--- src/rtl/alu_operand_stage_if.sv ---
// Operand-stage bus: command channel, write-back port and ALU operand channel.
// The stage takes the slave modport; whoever drives commands and consumes operands takes master.
interface alu_operand_stage_if #(
  parameter int DATA_W = 16,
  parameter int REG_AW = 3,
  parameter int IMM_W  = 5
);
  logic              cmd_valid;
  logic              cmd_ready;
  logic [REG_AW-1:0] cmd_rn;
  logic [REG_AW-1:0] cmd_rm;
  logic [1:0]        cmd_shift;
  logic              cmd_asel;
  logic              cmd_bsel;
  logic [IMM_W-1:0]  cmd_imm;
  logic [1:0]        cmd_aluop;
  logic              wb_en;
  logic [REG_AW-1:0] wb_num;
  logic [DATA_W-1:0] wb_data;
  logic [DATA_W-1:0] Ain;
  logic [DATA_W-1:0] Bin;
  logic [1:0]        ALUop;
  logic              op_valid;
  logic              op_ready;

  modport master (
    output cmd_valid, cmd_rn, cmd_rm, cmd_shift, cmd_asel, cmd_bsel, cmd_imm, cmd_aluop,
    output wb_en, wb_num, wb_data, op_ready,
    input  cmd_ready, Ain, Bin, ALUop, op_valid
  );

  modport slave (
    input  cmd_valid, cmd_rn, cmd_rm, cmd_shift, cmd_asel, cmd_bsel, cmd_imm, cmd_aluop,
    input  wb_en, wb_num, wb_data, op_ready,
    output cmd_ready, Ain, Bin, ALUop, op_valid
  );
endinterface

--- src/rtl/alu_operand_stage.sv ---
// Operand-fetch stage ahead of the ALU: 8-entry register file, two-cycle A/B read,
// B shifter and source selects, registered operands presented with valid/ready.
module alu_operand_stage #(
  parameter int DATA_W = 16,
  parameter int NREG   = 8,
  parameter int REG_AW = 3,
  parameter int IMM_W  = 5
) (
  input  logic                clk,
  input  logic                rst_n,
  alu_operand_stage_if.slave  io
);

  localparam logic [1:0] S_IDLE   = 2'd0;
  localparam logic [1:0] S_LOAD_A = 2'd1;
  localparam logic [1:0] S_LOAD_B = 2'd2;
  localparam logic [1:0] S_ISSUE  = 2'd3;

  function automatic logic [DATA_W-1:0] shift_b(input logic [1:0] sh, input logic [DATA_W-1:0] v);
    logic [DATA_W-1:0] r;
    case (sh)
      2'b00:   r = v;
      2'b01:   r = {v[DATA_W-2:0], 1'b0};
      2'b10:   r = {1'b0, v[DATA_W-1:1]};
      2'b11:   r = {v[DATA_W-1], v[DATA_W-1:1]};
      default: r = v;
    endcase
    return r;
  endfunction

  function automatic logic [DATA_W-1:0] sext_imm(input logic [IMM_W-1:0] imm);
    return {{(DATA_W-IMM_W){imm[IMM_W-1]}}, imm};
  endfunction

  logic [1:0]        state_q, state_d;
  logic [DATA_W-1:0] rf_q [NREG];
  logic [DATA_W-1:0] rf_d [NREG];
  logic [REG_AW-1:0] rn_q, rn_d, rm_q, rm_d;
  logic [1:0]        shift_q, shift_d, aluop_q, aluop_d;
  logic              asel_q, asel_d, bsel_q, bsel_d;
  logic [IMM_W-1:0]  imm_q, imm_d;
  logic [DATA_W-1:0] a_q, a_d, b_q, b_d;
  logic [DATA_W-1:0] ain_q, ain_d, bin_q, bin_d;
  logic [1:0]        alu_op_q, alu_op_d;
  logic              op_valid_q, op_valid_d;
  logic              cmd_ready_q, cmd_ready_d;
  logic [DATA_W-1:0] rd_a_s, rd_b_s;

  // Register-file write port, active in every state
  always_comb begin
    rf_d = rf_q;
    if (io.wb_en) begin
      rf_d[io.wb_num] = io.wb_data;
    end else begin
      rf_d = rf_q;
    end
  end

  // Read ports with write-through bypass so a same-cycle write is never missed
  always_comb begin
    rd_a_s = rf_q[rn_q];
    rd_b_s = rf_q[rm_q];
    if (io.wb_en && (io.wb_num == rn_q)) begin
      rd_a_s = io.wb_data;
    end else begin
      rd_a_s = rf_q[rn_q];
    end
    if (io.wb_en && (io.wb_num == rm_q)) begin
      rd_b_s = io.wb_data;
    end else begin
      rd_b_s = rf_q[rm_q];
    end
  end

  // FSM next-state, command latch, operand fetch and output formation
  always_comb begin
    state_d  = state_q;
    rn_d     = rn_q;
    rm_d     = rm_q;
    shift_d  = shift_q;
    asel_d   = asel_q;
    bsel_d   = bsel_q;
    imm_d    = imm_q;
    aluop_d  = aluop_q;
    a_d      = a_q;
    b_d      = b_q;
    ain_d    = ain_q;
    bin_d    = bin_q;
    alu_op_d = alu_op_q;
    case (state_q)
      S_IDLE: begin
        if (io.cmd_valid) begin
          rn_d    = io.cmd_rn;
          rm_d    = io.cmd_rm;
          shift_d = io.cmd_shift;
          asel_d  = io.cmd_asel;
          bsel_d  = io.cmd_bsel;
          imm_d   = io.cmd_imm;
          aluop_d = io.cmd_aluop;
          state_d = S_LOAD_A;
        end else begin
          state_d = S_IDLE;
        end
      end
      S_LOAD_A: begin
        a_d     = rd_a_s;
        state_d = S_LOAD_B;
      end
      S_LOAD_B: begin
        // Outputs are formed from the B value being loaded on this same edge
        b_d      = rd_b_s;
        ain_d    = asel_q ? {DATA_W{1'b0}} : a_q;
        bin_d    = bsel_q ? sext_imm(imm_q) : shift_b(shift_q, rd_b_s);
        alu_op_d = aluop_q;
        state_d  = S_ISSUE;
      end
      S_ISSUE: begin
        if (io.op_ready) begin
          state_d = S_IDLE;
        end else begin
          state_d = S_ISSUE;
        end
      end
      default: begin
        state_d = S_IDLE;
      end
    endcase
    op_valid_d  = (state_d == S_ISSUE);
    cmd_ready_d = (state_d == S_IDLE);
  end

  // State, register file and output registers; reset aborts any command and pending write
  always_ff @(posedge clk or negedge rst_n) begin
    if (!rst_n) begin
      state_q     <= S_IDLE;
      for (int i = 0; i < NREG; i++) begin
        rf_q[i] <= {DATA_W{1'b0}};
      end
      rn_q        <= {REG_AW{1'b0}};
      rm_q        <= {REG_AW{1'b0}};
      shift_q     <= 2'b00;
      asel_q      <= 1'b0;
      bsel_q      <= 1'b0;
      imm_q       <= {IMM_W{1'b0}};
      aluop_q     <= 2'b00;
      a_q         <= {DATA_W{1'b0}};
      b_q         <= {DATA_W{1'b0}};
      ain_q       <= {DATA_W{1'b0}};
      bin_q       <= {DATA_W{1'b0}};
      alu_op_q    <= 2'b00;
      op_valid_q  <= 1'b0;
      cmd_ready_q <= 1'b1;
    end else begin
      state_q     <= state_d;
      rf_q        <= rf_d;
      rn_q        <= rn_d;
      rm_q        <= rm_d;
      shift_q     <= shift_d;
      asel_q      <= asel_d;
      bsel_q      <= bsel_d;
      imm_q       <= imm_d;
      aluop_q     <= aluop_d;
      a_q         <= a_d;
      b_q         <= b_d;
      ain_q       <= ain_d;
      bin_q       <= bin_d;
      alu_op_q    <= alu_op_d;
      op_valid_q  <= op_valid_d;
      cmd_ready_q <= cmd_ready_d;
    end
  end

  assign io.cmd_ready = cmd_ready_q;
  assign io.op_valid  = op_valid_q;
  assign io.Ain       = ain_q;
  assign io.Bin       = bin_q;
  assign io.ALUop     = alu_op_q;

endmodule

--- src/flat_wrapper.sv ---
// flat-port wrapper written by rule: the top's interface ports become plain ports
module alu_operand_stage_flat 
#(
  parameter int DATA_W = 16,
  parameter int NREG   = 8,
  parameter int REG_AW = 3,
  parameter int IMM_W  = 5
)
  (clk, rst_n, io_cmd_valid, io_cmd_rn, io_cmd_rm, io_cmd_shift, io_cmd_asel, io_cmd_bsel, io_cmd_imm, io_cmd_aluop, io_wb_en, io_wb_num, io_wb_data, io_op_ready, io_cmd_ready, io_Ain, io_Bin, io_ALUop, io_op_valid);
  alu_operand_stage_if #(.DATA_W(DATA_W), .REG_AW(REG_AW), .IMM_W(IMM_W)) io_i ();
  input  logic clk;
  input  logic rst_n;
  input wire logic [$bits(io_i.cmd_valid)-1:0] io_cmd_valid;
  input wire logic [$bits(io_i.cmd_rn)-1:0] io_cmd_rn;
  input wire logic [$bits(io_i.cmd_rm)-1:0] io_cmd_rm;
  input wire logic [$bits(io_i.cmd_shift)-1:0] io_cmd_shift;
  input wire logic [$bits(io_i.cmd_asel)-1:0] io_cmd_asel;
  input wire logic [$bits(io_i.cmd_bsel)-1:0] io_cmd_bsel;
  input wire logic [$bits(io_i.cmd_imm)-1:0] io_cmd_imm;
  input wire logic [$bits(io_i.cmd_aluop)-1:0] io_cmd_aluop;
  input wire logic [$bits(io_i.wb_en)-1:0] io_wb_en;
  input wire logic [$bits(io_i.wb_num)-1:0] io_wb_num;
  input wire logic [$bits(io_i.wb_data)-1:0] io_wb_data;
  input wire logic [$bits(io_i.op_ready)-1:0] io_op_ready;
  output wire logic [$bits(io_i.cmd_ready)-1:0] io_cmd_ready;
  output wire logic [$bits(io_i.Ain)-1:0] io_Ain;
  output wire logic [$bits(io_i.Bin)-1:0] io_Bin;
  output wire logic [$bits(io_i.ALUop)-1:0] io_ALUop;
  output wire logic [$bits(io_i.op_valid)-1:0] io_op_valid;
  assign io_i.cmd_valid = io_cmd_valid;
  assign io_i.cmd_rn = io_cmd_rn;
  assign io_i.cmd_rm = io_cmd_rm;
  assign io_i.cmd_shift = io_cmd_shift;
  assign io_i.cmd_asel = io_cmd_asel;
  assign io_i.cmd_bsel = io_cmd_bsel;
  assign io_i.cmd_imm = io_cmd_imm;
  assign io_i.cmd_aluop = io_cmd_aluop;
  assign io_i.wb_en = io_wb_en;
  assign io_i.wb_num = io_wb_num;
  assign io_i.wb_data = io_wb_data;
  assign io_i.op_ready = io_op_ready;
  assign io_cmd_ready = io_i.cmd_ready;
  assign io_Ain = io_i.Ain;
  assign io_Bin = io_i.Bin;
  assign io_ALUop = io_i.ALUop;
  assign io_op_valid = io_i.op_valid;
  alu_operand_stage #(.DATA_W(DATA_W), .NREG(NREG), .REG_AW(REG_AW), .IMM_W(IMM_W)) u_core (.clk(clk), .rst_n(rst_n), .io(io_i));
endmodule
--- config.mk ---
export PLATFORM = ihp-sg13g2
export DESIGN_NAME = alu_operand_stage_flat
export DESIGN_NICKNAME = d
export VERILOG_FILES = /design/src/rtl/alu_operand_stage_if.sv /design/src/rtl/alu_operand_stage.sv /design/src/flat_wrapper.sv
export SDC_FILE = /design/constraint.sdc
export NUM_CORES = 1
export LEC_CHECK = 0
export ABC_AREA = 1
export BUFFER_PORTS_ARGS = -buffer_cell sg13g2_buf_2
export CORE_ASPECT_RATIO = 0.7
export CORE_UTILIZATION = 55
export DETAILED_ROUTE_END_ITERATION = 8
export PLACE_DENSITY = 0.81
export SKIP_LAST_GASP = 1
export SLEW_MARGIN = 20
export SYNTH_ARGS = -nofsm -noshare
export SYNTH_HDL_FRONTEND = slang
export SYNTH_SLANG_ARGS = --single-unit
export TNS_END_PERCENT = 20
--- constraint.sdc ---
create_clock -name clk -period 1.1 [get_ports clk]
set_input_delay 0.165 -clock clk [delete_from_list [all_inputs] [get_ports clk]]
set_output_delay 0.165 -clock clk [all_outputs]
set_load 0.005 [all_outputs]
==> results of run 1 <==
==> per-stage QoR <==
| stage | power, mW | TNS [ns] |
|---|---|---|
| floorplan | 19.3 | 0 |
| global placement | 23.7 | -3.36 |
| detailed placement | 24.2 | -6.01 |
| CTS | 31.3 | -4.59 |
| global route | 33.5 | -8.60 |
| finish | 32.3 | -5.54 |
==> routing by layer <==
metal | GRT usage (%) | share of wire, % | vias up
Metal1 | - | - | 5425
Metal2 | 32.2 | 45 | 5344
Metal3 | 22.0 | 45 | 833
Metal4 | 1.33 | 9.5 | 51
Metal5 | 0.0407 | 0.83 | -
==> cells in the mapped netlist (all sizes together) <==
library cell  number  area, um^2
and2               1        9.07
dfrbpq           199        9750
nor3              15         143
o21ai            188        1710
mux2               3        54.4
nand4              1        10.9
nand3            209        1900
nor2b              3        27.2
nand2b            33         299
a21o              12         152
a22oi              9        97.6
xor2               2        29.0
nor2              74         544
a21oi            116        1100
inv               97         575
nand2            308        2240
buf              102        1090
xnor2              2        29.0
==> cells by family (layout without fill, tap and decap cells) <==
logic type / Yosys count / count (layout)
AND/OR/NAND/NOR: 644 / 644
flip-flops: 199 / 199
AO/OA/AOI/OAI: 325 / 325
XOR/XNOR: 4 / 4
multiplexers: 3 / 3
buffers and inverters: 199 / 539
==> path summary, 6_finish.rpt <==
check	depth (start not counted)	slack (ns)	start	end
setup / recovery	12	-0.30	u_core.rm_q[2]	u_core.io.Bin[2]
hold / removal	3	0.04	io_wb_data[7]	u_core.a_q[7]
setup reg to reg	12	-0.30	u_core.rm_q[2]	u_core.io.Bin[2]
hold reg to reg	2	0.30	u_core.io.Bin[2]	u_core.io.Bin[2]
max in group asynchronous	4	0.58	rst_n	u_core.rf_q[35]
min in group asynchronous	1	0.09	rst_n	u_core.rf_q[8]
==> cells in the final DEF (no fill, tap or decap), types with 3 or more instances in the layout <==
cell / instances
nand2_2: 12
a21o_1: 12
nand3_1: 209
o21ai_1: 188
nor2_2: 7
buf_8: 90
buf_1: 137
inv_2: 9
a22oi_1: 9
nand2_1: 296
a21oi_2: 10
mux2_1: 3
buf_4: 36
inv_1: 92
dlygate4sd3_1: 16
dfrbpq_1: 197
a21oi_1: 106
nor2_1: 67
nor3_1: 14
buf_16: 23
buf_2: 133
nand2b_1: 33
==> area by class of cell <==
cell class              count  area [um^2]
repair buffers            386         4650
clock buffers              49         1500
flip-flops and latches    199         9750
clock inverters             7         38.1
fillers                  1443        10100
inverters                  97          575
multi-input cells         976         8410
==> power groups by stage <==
stage	combinational [mW]	sequential [mW]	clock, mW
2_1_floorplan	6.19	13.1	0
3_3_place_gp	10.3	13.5	0
3_5_place_dp	10.7	13.5	0
4_1_cts	11.3	13.4	6.59
5_1_grt	13.0	13.6	6.91
6_report	12.1	13.5	6.63
==> state kept, by name (all words and copies together) (netlist names), 3 cells and up <==
| signal | cells |
|---|---|
| u_core.a_q | 16 |
| u_core.imm_q | 5 |
| u_core.io.Ain | 16 |
| u_core.io.Bin | 16 |
| u_core.rf_q | 128 |
| u_core.rm_q | 3 |
| u_core.rn_q | 3 |
==> worst max-delay path, cell delays in order (launching register included) <==
cell and delay, ns:
dfrbpq_2 0.20, buf_1 0.08, xor2_1 0.13, nor2_2 0.06, nand2_2 0.05, buf_1 0.10, buf_2 0.11, nand3_1 0.17
and2_1 0.13, a21oi_1 0.08, nand2_1 0.09, nand2_1 0.05, nand2_1 0.04
==> timing repair <==
item                                    in CTS  in global routing
gates resized for setup                     26                 28
pin swaps                                   10                 24
hold buffers                                16                  0
hold endpoints to repair                    16                  0
endpoints found under the setup margin      32                 42
setup buffers                               10                  4
==> metrics.cfg, run 1 <==
[die]
taps=0
core_mm2=0.0350
die_w_um=262
rows=41
ioPinCount=77
start_util_pct=56.4
fp.dieArea_mm2=0.0506
die_y_um=194

[placed_design]
dp_hpwl_um=38300
numPortBuffers=76
dp_cells=1629
place_ws_ns=-0.277
globalplace.congestion=0.543
place_area_mm2=0.0227

[run_status]
violations=max-fanout violations, negative setup slack
outcome=complete, but fails checks

[clock_tree]
cts.sink_count=199
clockBufferDepth=3
cts_inserted_buffers=49
clock_latency_ns=0.38
clk_transition_reported_paths_ns=0.03
cts_tree=built
htreeDepth=5
root_buffer=buf_8

[global_routing]
grt_max_degree=17
gr-total-overflow=0
grt_antenna_before_repair=0
grt_pass1_vias=11000
grt.total_usage_pct=13.6
grt_pass1_wl_um=79200

[synthesis]
syn_area_mm2=0.0198
yosysSeqAreaShare_pct=49.3
avgSynthCellArea_um2=14.4
syn_inst=1374
synth_comb_area_leader=simple AND/OR/NAND/NOR gates
yosys.area_share.simple_pct=26.2
syn_nets=1415
synth_compound_area_share_pct=15.5
yosysWarnings=1
ys_types=29
synth_mux_area_share_pct=0.276
ys_ff_latch=199
synth_xor_area_share_pct=0.294

[timing]
slew_violations=0
rsz0062_at_grt=true
drv_fanout=1
fin_crit_ns=1.40
hold_slack_ns=0.0414
max_slew_margin_pct=89.7
worst_slew_pin_slew_ns=0.257
setup_viol=38
clock.fmax_mhz=714
finalCritPeriodShare_pct=127
hold_viol=0
finClkSkew_ns=0.00963
setup_ws_ns=-0.300

[pwr]
ir_drop_mv=45.0
pwr-share-comb_pct=37.6
clockPowerShare_pct=20.6
swShare_pct=31.1
p_int_mw=22.2
power_density_mw_per_mm2=1290
switching_power_mw=10.0
seq_power_share_pct=41.9
power_leakage_nw=867

[setup_path]
cp-start-kind=register
crit_path_end_kind=register
worstSetupPathType=reg2reg
arrival_ns=1.66
critPathMaxFanout=3
crit_required_ns=1.36

[run]
cap_violations=0

[detailed_routing]
drt-initial-drc-count=1139
metal4_length_um=5090
avgRoutedWirePerCell_um=31.3
wl_metal2_um=24100
dr.pass1.iters=7
ant_nets=0
drc=0
vias=11700
wl_um=53600
route.metal3.wl_um=24000
via_per_inst=6.80

[layout]
utilization_pct=71.1
drive_gt1_share_pct=19.1
antennaDiodeCount=0
post-route-cell-area_mm2=0.0249
syn_to_final_growth_pct=26.2
nNetsFinal=1750
fin_cells=1714

[worst_hold_path]
hp-class=in2reg

Power figures use the tool's default switching activity.
==> run 2: changes to the inputs <==
- BUFFER_PORTS_ARGS: -buffer_cell sg13g2_buf_2 -> default
- CORE_UTILIZATION: 55 -> 57
- DONT_BUFFER_PORTS: default -> 1
- SLEW_MARGIN: 20 -> default
==> run 2 against run 1 <==
Compared with the run above:
- the flow finishes with violations (negative hold slack, max-fanout violations, negative setup slack)
- count of clock-buffer cells in the layout unchanged
- routed wire length down 1.0%
- global-route usage up 0.35 points
- combinational power about the same
- critical path depth up 2
- power down 0.15%
- die area down 3.0%
- fmax down 0.17%
- critical path type unchanged
- critical endpoint is now u_core.io.Bin[1]
==> metrics.cfg, run 2 (same netlist as run 1, synthesis figures left out) <==
[detailed_routing]
avgRoutedWirePerCell_um=32.6
route.metal3.wl_um=24200
vias=11500
metal4_length_um=4500
via_per_inst=7.06
drt-initial-drc-count=1152
drc=0
ant_nets=0
dr.pass1.iters=5
wl_um=53100
wl_metal2_um=24200

[setup_path]
crit_slowest_cell=dfrbpq_2
crit_path_end_kind=register
critPathMaxFanout=7
arrival_ns=1.66
critPathMaxStageDelay_ns=0.20
crit_required_ns=1.36
crit_chain=xor2_1, nor2_2, nand2_2, buf_1, buf_8, inv_8, buf_1, nor2_2, buf_1, nor3_1, nor2_1, nand2_1, nand2_1, nand2_1
r2r-end=u_core.io.Bin[1]
cp-start-kind=register
worstRegToRegCells=14
cp.buffers_inverters=5
rrSetupSlack_ns=-0.30
worstSetupPathType=reg2reg
r2r-start=u_core.rm_q[2]
crit_start=u_core.rm_q[2]
critPathTopFamily=simple AND/OR/NAND/NOR gates

[run_status]
violations=negative hold slack, max-fanout violations, negative setup slack
outcome=complete, but fails checks

[clock_tree]
clockBufferDepth=3
cts_inserted_buffers=49
cts.sink_count=199
clk_transition_reported_paths_ns=0.03
cts_tree=built
htreeDepth=5
root_buffer=buf_8
clock_latency_ns=0.38

[die]
rows=40
fp.dieArea_mm2=0.0491
core_mm2=0.0336
ioPinCount=77
taps=0
start_util_pct=58.8
die_y_um=191
die_w_um=258

[pwr]
seq_power_share_pct=42.3
clockPowerShare_pct=20.7
p_int_mw=22.2
pwr-share-comb_pct=37.0
power_leakage_nw=813
switching_power_mw=10.0
power_density_mw_per_mm2=1320
power_mw=32.2
ir_drop_mv=29.9
swShare_pct=31.1

[timing]
setup_ws_ns=-0.302
clock.fmax_mhz=713
finalCritPeriodShare_pct=127
hold_slack_ns=-0.0756
slew_violations=0
finClkSkew_ns=0.00822
fin_crit_ns=1.40
setup_viol=32
hold_viol=34
rsz0062_at_grt=true
drv_fanout=1
max_slew_margin_pct=84.2
worst_slew_pin_slew_ns=0.397
setup_tns_ns=-4.60

[layout]
nNetsFinal=1662
largest_reg_flops=128
fin_cells=1626
final_common_cell=nand2_1
syn_to_final_growth_pct=23.2
top_register=u_core.rf_q
drive_gt1_share_pct=14.0
antennaDiodeCount=0
layout_common_cells=nand2_1 (295), nand3_1 (209), dfrbpq_1 (195)
utilization_pct=72.4

[global_routing]
gr-total-overflow=0
grt_pass1_vias=10800
grt_max_degree=190
grt.total_usage_pct=13.9
grt_pass1_wl_um=79600
grt_antenna_before_repair=0

[run]
cap_violations=0

[placed_design]
numPortBuffers=0
dp_hpwl_um=36300
dp_cells=1509
globalplace.congestion=0.497

[worst_hold_path]
hp-class=in2async

-- run 2: power by group through the flow --
stage	Sequential [mW]	Clock (mW)	Combinational [mW]
global route	13.8	6.88	12.7
global placement	13.6	0	9.51
floorplan	13.1	0	6.19
finish	13.6	6.66	11.9
detailed placement	13.6	0	9.91
CTS	13.6	6.59	11.2
-- run 2: how the worst max path moves through the flow --
| stage | to | cells past startpoint |
|---|---|---|
| 2_1_floorplan | u_core.io.Bin[11] | 12 |
| 3_3_place_gp | u_core.io.Bin[13] | 11 |
| 3_5_place_dp | u_core.a_q[13] | 9 |
| 4_1_cts | u_core.io.Bin[5] | 12 |
| 5_1_grt | u_core.io.Bin[1] | 14 |
| 6_report | u_core.io.Bin[1] | 14 |
-- run 2: routing by layer --
| metal | global-route usage, % | share of wire, % | vias up |
|---|---|---|---|
| Metal5 | 0 | 0.41 | - |
| Metal4 | 0.705 | 8.5 | 18 |
| Metal3 | 23.0 | 46 | 794 |
| Metal2 | 32.9 | 46 | 5436 |
| Metal1 | - | - | 5224 |
-- run 2: area by class of cell --
type / instances / area [um^2]
sequential: 199 / 9760
fill: 1315 / 9260
multi-input combinational: 976 / 8480
timing repair buffer: 298 / 3950
clock buffer: 49 / 1500
inverter: 97 / 621
clock inverter: 7 / 38.1
-- run 2: per-stage QoR --
step | setup WS, ns | instance area, um^2
final | -0.302 | 24300
after global routing | -0.335 | 24300
after CTS | -0.148 | 24200
after detailed placement | -0.363 | 21400
after global placement | -0.133 | 21300
after floorplan | 0.0252 | 19800
-- run 2: timing repair --
item / in CTS / in global routing
hold buffers: 33 / 0
hold endpoints to repair: 43 / 0
resized for setup: 74 / 21
setup buffers: 21 / 9
pin swaps: 37 / 20
setup endpoints to repair: 34 / 40
==> run 3: changes to the inputs <==
- ABC_AREA: 1 -> default
- TNS_END_PERCENT: 20 -> 100
==> run 3 against run 2 <==
Compared with the run above:
- the flow still finishes with violations (negative hold slack, max-fanout violations, negative setup slack)
- first-iteration DRC count is 42% lower
- non-clock buffer count decreased by 88
- count of clock-buffer cells in the layout is the same
- die area is 3.6% lower
- highest routed layer unchanged
- sequential power grew 3%
- power is 3.7% higher
- design area shrank 6.2%
- sequential share of layout area rose by 2.7 points
- global-route usage shrank 1.6 points
- clock skew down 0.0026 ns
- largest power group unchanged
- combinational power is 7% higher
- hold slack got worse by 0.00058 ns
==> metrics.cfg, run 3 <==
[synthesis]
synth_area_leaders=dfrbpq_1 (52%), mux2_1 (17%), mux4_1 (13%), o21ai_1 (2.5%), nand2_1 (2.2%)
ys_ff_latch=199
yosys-top-cells-count=dfrbpq_1 (199), mux2_1 (179), mux4_1 (66)
synth_comb_area_leader=multiplexers
yosys.area_share.simple_pct=6.79
syn_area_mm2=0.0189
synth_compound_area_share_pct=5.80
synth_xor_area_share_pct=0.461
yosysWarnings=1
syn_nets=863
synth_ff_type=dfrbpq_1
yosysSeqAreaShare_pct=51.6
ys_types=25
synth_most_common_cell=dfrbpq_1
synth_mux_area_share_pct=30.5
yosysTopAreaCell=dfrbpq_1
yosys.area.top_type_share_pct=51.6
avgSynthCellArea_um2=23.0
syn_inst=822

[detailed_routing]
dr.pass1.iters=5
via_per_inst=7.85
drt-initial-drc-count=663
avgRoutedWirePerCell_um=45.2
vias=7889
drc=0
ant_nets=0
wl_um=45400

[timing]
setup_viol=32
max_slew_margin_pct=87.6
fin_crit_ns=1.44
finClkSkew_ns=0.00557
rsz0062_at_grt=true
hold_slack_ns=-0.0762
hold_viol=51
slew_violations=0
setup_tns_ns=-7.12
finalCritPeriodShare_pct=131
setup_ws_ns=-0.339
clock.fmax_mhz=695
worst_slew_pin_slew_ns=0.312
drv_fanout=1

[setup_path]
cp-start-kind=register
critPathMaxStageDelay_ns=0.24
crit_start=u_core.rm_q[0]
critPathMaxFanout=7
critPathTopFamily=simple AND/OR/NAND/NOR gates
arrival_ns=1.66
crit_chain=xnor2_1, nand4_1, buf_4, buf_16, mux2_1, nand2_2, a221oi_1
crit_required_ns=1.32
cp.buffers_inverters=2
crit_slowest_cell=dfrbpq_1
worstSetupPathType=reg2reg
crit_path_end_kind=register
r2r-start=u_core.rm_q[0]

[pwr]
power_leakage_nw=812
power_mw=33.4
ir_drop_mv=23.8
power_density_mw_per_mm2=1460

[clock_tree]
htreeDepth=5
root_buffer=buf_8
cts_tree=built
clock_latency_ns=0.37
clk_transition_reported_paths_ns=0.03
cts_inserted_buffers=49
clockBufferDepth=3
cts.sink_count=199

[die]
die_w_um=253
fp.dieArea_mm2=0.0473
start_util_pct=59.1
ioPinCount=77
die_y_um=187
core_mm2=0.0320
rows=39
taps=0

[worst_hold_path]
hp-class=in2async

[global_routing]
gr-total-overflow=0
grt_pass1_vias=8206
grt_antenna_before_repair=0
grt_pass1_wl_um=66600
grt_max_degree=186
grt.total_usage_pct=12.3

[layout]
drive_gt1_share_pct=17.9
nNetsFinal=1041
final_common_cell=dfrbpq_1
fin_cells=1005
syn_to_final_growth_pct=20.8
largest_reg_flops=128
post-route-cell-area_mm2=0.0228
antennaDiodeCount=0
utilization_pct=71.4
layout_common_cells=dfrbpq_1 (195), mux2_1 (174), buf_1 (92)
top_register=u_core.rf_q

[run]
cap_violations=0

[run_status]
outcome=complete, but fails checks
violations=negative hold slack, max-fanout violations, negative setup slack

[placed_design]
place_ws_ns=-0.335
place_area_mm2=0.0197
numPortBuffers=0
globalplace.congestion=0.510
dp_hpwl_um=28400
dp_cells=886

run 3: cell count changes in the layout (fill, tap and decap cells not counted), sizes merged, moves of 66 or more:
cell / previous run / this run
mux2: 3 / 179
o21ai: 188 / 52
mux4: 0 / 66
inv: 104 / 28
a21oi: 116 / 42
buf: 314 / 220
nand2: 308 / 57
nand3: 209 / 12
run 3: power by group:
group	total, mW	internal, mW	switching [mW]
registers	14.0	12.7	1.30
clock network	6.65	4.34	2.32
logic	12.7	7.41	5.31
total	33.4	24.5	8.93
run 3: kinds of logic after synthesis:
family / Yosys count
compound gates: 113
xor+xnor: 6
buf+inv: 104
flops: 199
mux: 245
simple gates: 155
run 3: worst reg2reg max path: stages (launching register included):
cell and delay (ns):
dfrbpq_1 0.24, xnor2_1 0.15, nand4_1 0.23, buf_4 0.18, buf_16 0.10, mux2_1 0.17, nand2_2 0.07, a221oi_1 0.16
run 3: cell type report:
type / count / area (um^2)
clock inverters: 7 / 38.1
inverters: 21 / 114
fillers: 1160 / 9160
repair buffers: 210 / 2980
clock buffers: 49 / 1500
multi-input cells: 519 / 8440
flip-flops and latches: 199 / 9760
run 3: routing by layer:
metal   track usage, %  routed length [um]  up-vias
Metal1               -                   -     3576
Metal2            30.6               23100     3966
Metal3            19.2               19800      343
Metal4           0.574                2390        4
Metal5               0                  42        -
run 3: final timing paths:
check | slack (ns) | depth (start not counted) | to
max | -0.34 | 7 | u_core.io.Bin[11]
min | -0.08 | 0 | u_core.rf_q[93]
max reg2reg | -0.34 | 7 | u_core.io.Bin[11]
min reg2reg | 0.30 | 2 | u_core.io.Ain[8]
max in group asynchronous | 0.49 | 2 | u_core.a_q[9]
min in group clk | 0.02 | 3 | u_core.a_q[8]
run 3: repair_timing:
action	in CTS	in global routing
setup buffers	13	13
hold buffers	38	1
resized for setup	77	31
hold endpoints to repair	144	1
pin swaps	23	15
endpoints found under the setup margin	32	40
